[src/rtl/expr_scan.sv]
// rtl/expr_scan.sv - streaming infix expression recogniser, one ASCII byte per in_vld strobe
// Define EXPR_PAREN_EN to accept nested parentheses; otherwise '(' and ')' are illegal bytes.
module expr_scan #(
  parameter int MAX_DIGITS = 4,
  parameter int DEPTH_W    = 3,
  parameter int CNT_W      = 8
) (
  input  logic               clk,
  input  logic               clr_n,
  input  logic               restart,
  input  logic               in_vld,
  input  logic [7:0]         in,
  output logic               out,
  output logic               err,
  output logic [DEPTH_W-1:0] depth,
  output logic [CNT_W-1:0]   ops
);

  localparam int              DCW  = $clog2(MAX_DIGITS + 1);
  localparam logic [DCW-1:0]  DMAX = DCW'(MAX_DIGITS);
  localparam logic [CNT_W-1:0] CMAX = '1;

`ifdef EXPR_PAREN_EN
  typedef enum logic [2:0] {S_EMPTY, S_NUM, S_OP, S_LP, S_RP, S_ERR} state_t;
`else
  typedef enum logic [2:0] {S_EMPTY, S_NUM, S_OP, S_ERR} state_t;
`endif

  typedef enum logic [2:0] {C_D, C_O, C_L, C_R, C_X} cls_t;

  state_t           state, state_n;
  cls_t             cls;
  logic [DCW-1:0]   dcnt, dcnt_n;
  logic [CNT_W-1:0] ops_q, ops_n;
  logic             after_operand;
  logic             expects_operand;
  logic             at_top;

`ifdef EXPR_PAREN_EN
  localparam logic [DEPTH_W-1:0] PMAX = '1;
  logic [DEPTH_W-1:0] depth_q, depth_n;

  assign after_operand   = (state == S_NUM) || (state == S_RP);
  assign expects_operand = (state == S_EMPTY) || (state == S_OP) || (state == S_LP);
  assign at_top          = (depth_q == '0);
  assign depth           = depth_q;
`else
  assign after_operand   = (state == S_NUM);
  assign expects_operand = (state == S_EMPTY) || (state == S_OP);
  assign at_top          = 1'b1;
  assign depth           = '0;
`endif

  always_comb begin
    cls = C_X;
    case (in)
      8'h2b, 8'h2d, 8'h2a, 8'h2f: cls = C_O;
`ifdef EXPR_PAREN_EN
      8'h28: cls = C_L;
      8'h29: cls = C_R;
`endif
      default: if (in >= 8'h30 && in <= 8'h39) cls = C_D;
    endcase
  end

  // Every path to S_ERR leaves the counters untouched, so they freeze at pre-error values.
  always_comb begin
    state_n = state;
    dcnt_n  = dcnt;
    ops_n   = ops_q;
`ifdef EXPR_PAREN_EN
    depth_n = depth_q;
`endif
    if (in_vld && state != S_ERR) begin
      case (cls)
        C_D: begin
          if (state == S_NUM) begin
            if (dcnt < DMAX) dcnt_n = dcnt + 1'b1;
            else             state_n = S_ERR;
          end else if (expects_operand) begin
            state_n = S_NUM;
            dcnt_n  = DCW'(1);
          end else begin
            state_n = S_ERR;
          end
        end
        C_O: begin
          if (after_operand) begin
            state_n = S_OP;
            if (ops_q != CMAX) ops_n = ops_q + 1'b1;
          end else begin
            state_n = S_ERR;
          end
        end
`ifdef EXPR_PAREN_EN
        C_L: begin
          if (expects_operand && depth_q != PMAX) begin
            state_n = S_LP;
            depth_n = depth_q + 1'b1;
          end else begin
            state_n = S_ERR;
          end
        end
        C_R: begin
          if (after_operand && depth_q != '0) begin
            state_n = S_RP;
            depth_n = depth_q - 1'b1;
          end else begin
            state_n = S_ERR;
          end
        end
`endif
        default: state_n = S_ERR;
      endcase
    end
  end

  always_ff @(posedge clk or negedge clr_n) begin
    if (!clr_n) begin
      state <= S_EMPTY;
      dcnt  <= '0;
      ops_q <= '0;
    end else if (restart) begin
      state <= S_EMPTY;
      dcnt  <= '0;
      ops_q <= '0;
    end else begin
      state <= state_n;
      dcnt  <= dcnt_n;
      ops_q <= ops_n;
    end
  end

`ifdef EXPR_PAREN_EN
  always_ff @(posedge clk or negedge clr_n) begin
    if (!clr_n)       depth_q <= '0;
    else if (restart) depth_q <= '0;
    else              depth_q <= depth_n;
  end
`endif

  assign out = after_operand && at_top;
  assign err = (state == S_ERR);
  assign ops = ops_q;

endmodule

[config.mk]
export PLATFORM = asap7
export DESIGN_NAME = expr_scan
export DESIGN_NICKNAME = d
export VERILOG_FILES = /design/src/rtl/expr_scan.sv
export SDC_FILE = /design/constraint.sdc
export NUM_CORES = 1
export LEC_CHECK = 0
export BUFFER_PORTS_ARGS = -buffer_cell BUFx2_ASAP7_75t_R
export CAP_MARGIN = 10
export CORE_MARGIN = 1
export CORE_UTILIZATION = 30
export CORNER = TC
export DETAILED_ROUTE_END_ITERATION = 8
export PLACE_DENSITY = 0.56
export SYNTH_ARGS = -nofsm -noshare
export SYNTH_HDL_FRONTEND = slang
export SYNTH_SLANG_ARGS = --single-unit
[constraint.sdc]
# times in ps, capacitances in fF
create_clock -name clk -period 420 [get_ports clk]
set_clock_uncertainty 5 [all_clocks]
set_input_delay 84 -clock clk [delete_from_list [all_inputs] [get_ports clk]]
set_output_delay 84 -clock clk [all_outputs]
set_load 1 [all_outputs]
Word-level counts from Yosys, hierarchy flattened
Cells that the tools add are included.
Widths: inputs -> output; s select.

word-level totals
  input bits = 12
  output and inout bits = 13
  register bits after elaboration = 14
  word-level logic and storage cells = 55

cells by class
  reduce and logical (&&, ||, !) cells = 15
  $add $sub $neg = 2
  equality and inequality tests = 12
  muxes and demuxes = 20
  $lt $le $gt $ge = 3

operator list
  operator             count
  $mux 8               5
  $mux 3               12
  $eq 8x6->1 const B   4
  $reduce_bool 2->1    5
  $add 8x1->8 const B  1
  $ge 8x6->1 const B   1
  $le 8x6->1 const B   1
  $ne 8x8->1 const B   1
  $reduce_and 4->1     2
  $eq 3x1->1 const B   2
  $eq 3x2->1 const B   2
  $logic_not 3->1      2
  $ne 3x2->1 const B   2
  $pmux 3 s2           1
  $ne 4x4->1 const B   1
  $reduce_or 4->1      1
  $add 3x1->3 const B  1
  $lt 3x3->1 const B   1
  $reduce_bool 3->1    1
  $logic_and 1x1->1    2
  $mux 2               1
  $reduce_and 2->1     1
  $logic_or 1x1->1     1
  $mux 1               1

Longest topological paths before layout
  word-level depth = 8
  depth in mapped cells = 7
  gate-level depth less buffers = 5

Worst setup path after synthesis
OpenSTA, ideal clock, no wires.

  path kind = reg2reg
  start point = reg ops_q[0] (netlist: ops[0])
  end point = reg ops_q[2] (netlist: ops[2])
  cell stages (with the launch flop) = 6
  data arrival time = 277.2 ps
  slack = 109.3 ps
  data required time = 386.5 ps
  setup time = 28.5 ps
  path buffers = 0
  period minus slack after synthesis = 310.7 ps
  cell sequence = DFFASRHQNx1 > OR4x1 > OR3x1 > OR4x2 > OA211x2 > OAI22x1

between the ends
  cells in the longest elaborated chain, start to end = 6
  elaborated cells between the ends (all ways) = 9
  classes of those cells = add/sub (1); eq/ne (1); mux (5); reduce/logical (2)

RTL lines
  item                    line  source
  start, declared         34    logic [CNT_W-1:0] ops_q, ops_n;
  start signal, assigned  130   ops_q <= ops_n;
  $add 8x1->8             90    if (ops_q != CMAX) ops_n = ops_q + 1'b1;
  $mux 8                  90
  $mux 8                  88    if (after_operand) begin
  $mux 8                  75    case (cls)
  $mux 8                  74    if (in_vld && state != S_ERR) begin
  $mux 8                  123   end else if (restart) begin

Several ways; a longest one is shown, not always the timed one. The select of a mux whose other input is x is not followed.
A chain may end at the register's enable or synchronous reset.

Worst setup path in the final report
  start point = reg ops_q[0] (netlist: ops[0])
  end point = reg ops_q[1] (netlist: ops[1])

Same word-level chain as after synthesis.

==> metrics.txt <==
most frequent cells after synthesis=INVx1 (14), DFFASRHQNx1 (13), AO21x1 (7), NOR2x1 (7), BUFx2 (6); unrepaired setup endpoints after global routing=no; reg-to-reg setup timing slack=99 ps; peak fanout along the critical path=7; design internal power=45.7 µW; GRT busiest layer=M2; result of the run=finished clean; CTS buffer count=3; number of DRC violations after detailed-routing iteration 0=16; main flop type after synthesis=DFFASRHQNx1; total track usage=0.0485; post-route non-filler standard cell count=175; Global Route M3 Usage=0.0935; most area-hungry cell type in the Yosys netlist=DFFASRHQNx1; routability cong.=0.482; Root Driver=BUFx2; area of the core=39.9 µm²; number of hold buffers added after cts=0; launching point of the worst reg2reg path=ops[0]; Total Negative Setup Slacks=0 ps; Critical path origin=ops[0]; data arrival time of the critical path=343 ps; sequential cell fraction of total power=0.442; # IOs=25; cell area power density=4560 nW/µm²; number of different library cells in the post-synthesis netlist=27; maximum clock frequency=3.11 GHz; sw power=27.0 µW; type of the worst setup path=flop to flop; register bit count reported by yosys=13; antenna violation net count after detailed routing=0; Critical Path RT=442 ps; Initial Utilization=0.316; via total after detailed routing=993; Remaining Overflow, GRT=0; Cell Chain, Critical Path=OR4x1 -> OR3x1 -> OR4x2 -> NAND2x2 -> AO221x2; critical path's top delay family=simple AND/OR/NAND/NOR gates; final slew viol count=0; count of endpoints failing setup in the final report=0; cell count after placement=171; kind of launch point of the worst setup path=flop; remaining routing DRC violations=0; Diodes inserted=0; pin count of the biggest net entering global routing=14; M4 usage=0.0197; Chip Width=8.49 µm; Routed wire per std cell=1.49 µm; Setup Fix Bufs, Post-CTS=0; top cell type's share of synthesized area=0.390; biggest cell delay along the critical path=83 ps; CTS tree=done; Worst-path clk slew=26 ps; relative contribution of combinational cells to total power=0.254; Clk pwr share=0.304; worst min path class=primary input to async pin; synthesized instance count=96; final net count=142; global-route wire length before repair=430 µm; drt first pass iters=2; Sinks on Clock Net=13; switching share of total power=0.371; cell count of the worst reg-to-reg path=5; share of final-layout standard cells stronger than drive strength 1=0.326; final critical path time including I/O delays and setup=321 ps; count of warnings emitted by yosys=1; Leak Pwr=0.0101 µW; biggest area contributors in the synthesized netlist=DFFASRHQNx1 (39%), AO21x1 (4.8%), INVx1 (4.8%); Async SR Flop Fraction=1.00; final worst-path cycle share=0.765; HPWL after DPL=206 µm; Avg Cell Area, Syn=0.132 µm²; max capacitance violation total=0; Seq/Total Area, Yosys=0.390; total stage count of the critical path=5; placed standard-cell area=15.7 µm²; number of buffer and inverter stages on the critical path=0; cell area after synthesis=12.6 µm²; slowest stage cell on the critical path=DFFASRHQNx1; clock insertion delay at the later pin of the skew report=42 ps; vias in the first global route=961; relative slew slack=0.758; routed wire length=260 µm; clock tree buffer depth=2; utilization of the core after routing=0.400; Final Instance Area=16.0 µm²; category of the worst setup path capture point=flop; M2 usage=0.104; pin slew with the least headroom to its limit=77.4 ps; count of port buffers added during placement=21; top-count cell post-synth=INVx1; die height=8.49 µm; peak ir drop on the vdd network=1050 µV; via count normalized by instance count=5.67; area of the die=72.0 µm²; hold violation total from the final report=0; Resize count post-CTS=0; number of cell rows=23; Layout area overhead=26.4%; H-tree depth=1
layout make-up:
| class | count | area (µm²) |
|---|---|---|
| clock buffer | 4 | 0.292 |
| tap | 46 | 1.34 |
| timing repair buffer | 21 | 1.53 |
| fill | 230 | 23.9 |
| tie | 16 | 0.700 |
| sequential | 13 | 4.93 |
| inverter | 14 | 0.612 |
| multi-input combinational | 61 | 6.56 |
cells by family after synthesis:
family | Yosys count | synth area share
AND/OR/NAND/NOR | 34 | 0.263
AO/OA/AOI/OAI | 27 | 0.256
buffers and inverters | 20 | 0.0831
flip-flops | 13 | 0.390
other | 2 | 0.00693
flip-flops by register name, indices dropped and copies added, names as in the netlist:
name,cells
dcnt,3
state,2
ops,8
path summary, 6_finish.rpt:
kind	to
worst min register to register	ops[7]
worst max-delay path	ops[1]
worst min-delay path	ops[5]
min in group clk	ops[7]
worst max register to register	ops[1]
max in group asynchronous	dcnt[0]
worst reg2reg max path, stage delays in order (launching register included):
cell         delay (ps)
DFFASRHQNx1          83
OR4x1                58
OR3x1                44
OR4x2                57
NAND2x2              24
AO221x2              35
per-stage QoR:
step           hold WS [ps]  setup slack, ps  power, µW
4_1_cts                35.7              100       73.3
2_1_floorplan          53.1              109       46.2
3_5_place_dp           56.3             98.6       51.4
3_3_place_gp           56.7              103       51.2
5_1_grt                35.5             91.2       76.1
6_report               35.7             98.8       72.7
power by group through the flow:
| stage | clock (µW) | sequential [µW] | combinational (µW) |
|---|---|---|---|
| final | 22.1 | 32.2 | 18.5 |
| after global routing | 24.0 | 32.5 | 19.6 |
| after CTS | 22.6 | 32.2 | 18.5 |
| after detailed placement | 0 | 32.9 | 18.5 |
| after global placement | 0 | 32.8 | 18.4 |
| after floorplan | 0 | 31.7 | 14.5 |
routing by layer:
metal | vias to the layer above | wire length, µm
M6 | 0 | 0
M2 | 538 | 101
M3 | 59 | 127
M1 | 382 | -
M4 | 14 | 19
M7 | - | 0
M5 | 0 | 12
cell usage in the layout, fill, tap and decap left out:
cell	count
BUFx2	25
INVx1	14
DFFASRHQNx1	13
TIEHIx1	13
NOR2x1	7
AO21x1	7
AND2x2	5
AND3x1	5
AND4x1	4
OA21x2	4
OAI21x1	4
OR3x1	3
AOI22x1	3
TIELOx1	3
OR4x1	2
NAND3x1	2
OR2x2	2
OAI22x1	2
AO221x2	2
AOI21x1	2
OR4x2	1
AO31x2	1
NAND2x2	1
OA211x2	1
AND5x1	1
AO32x1	1
NAND2x1	1
Power figures use the tool's default switching activity.
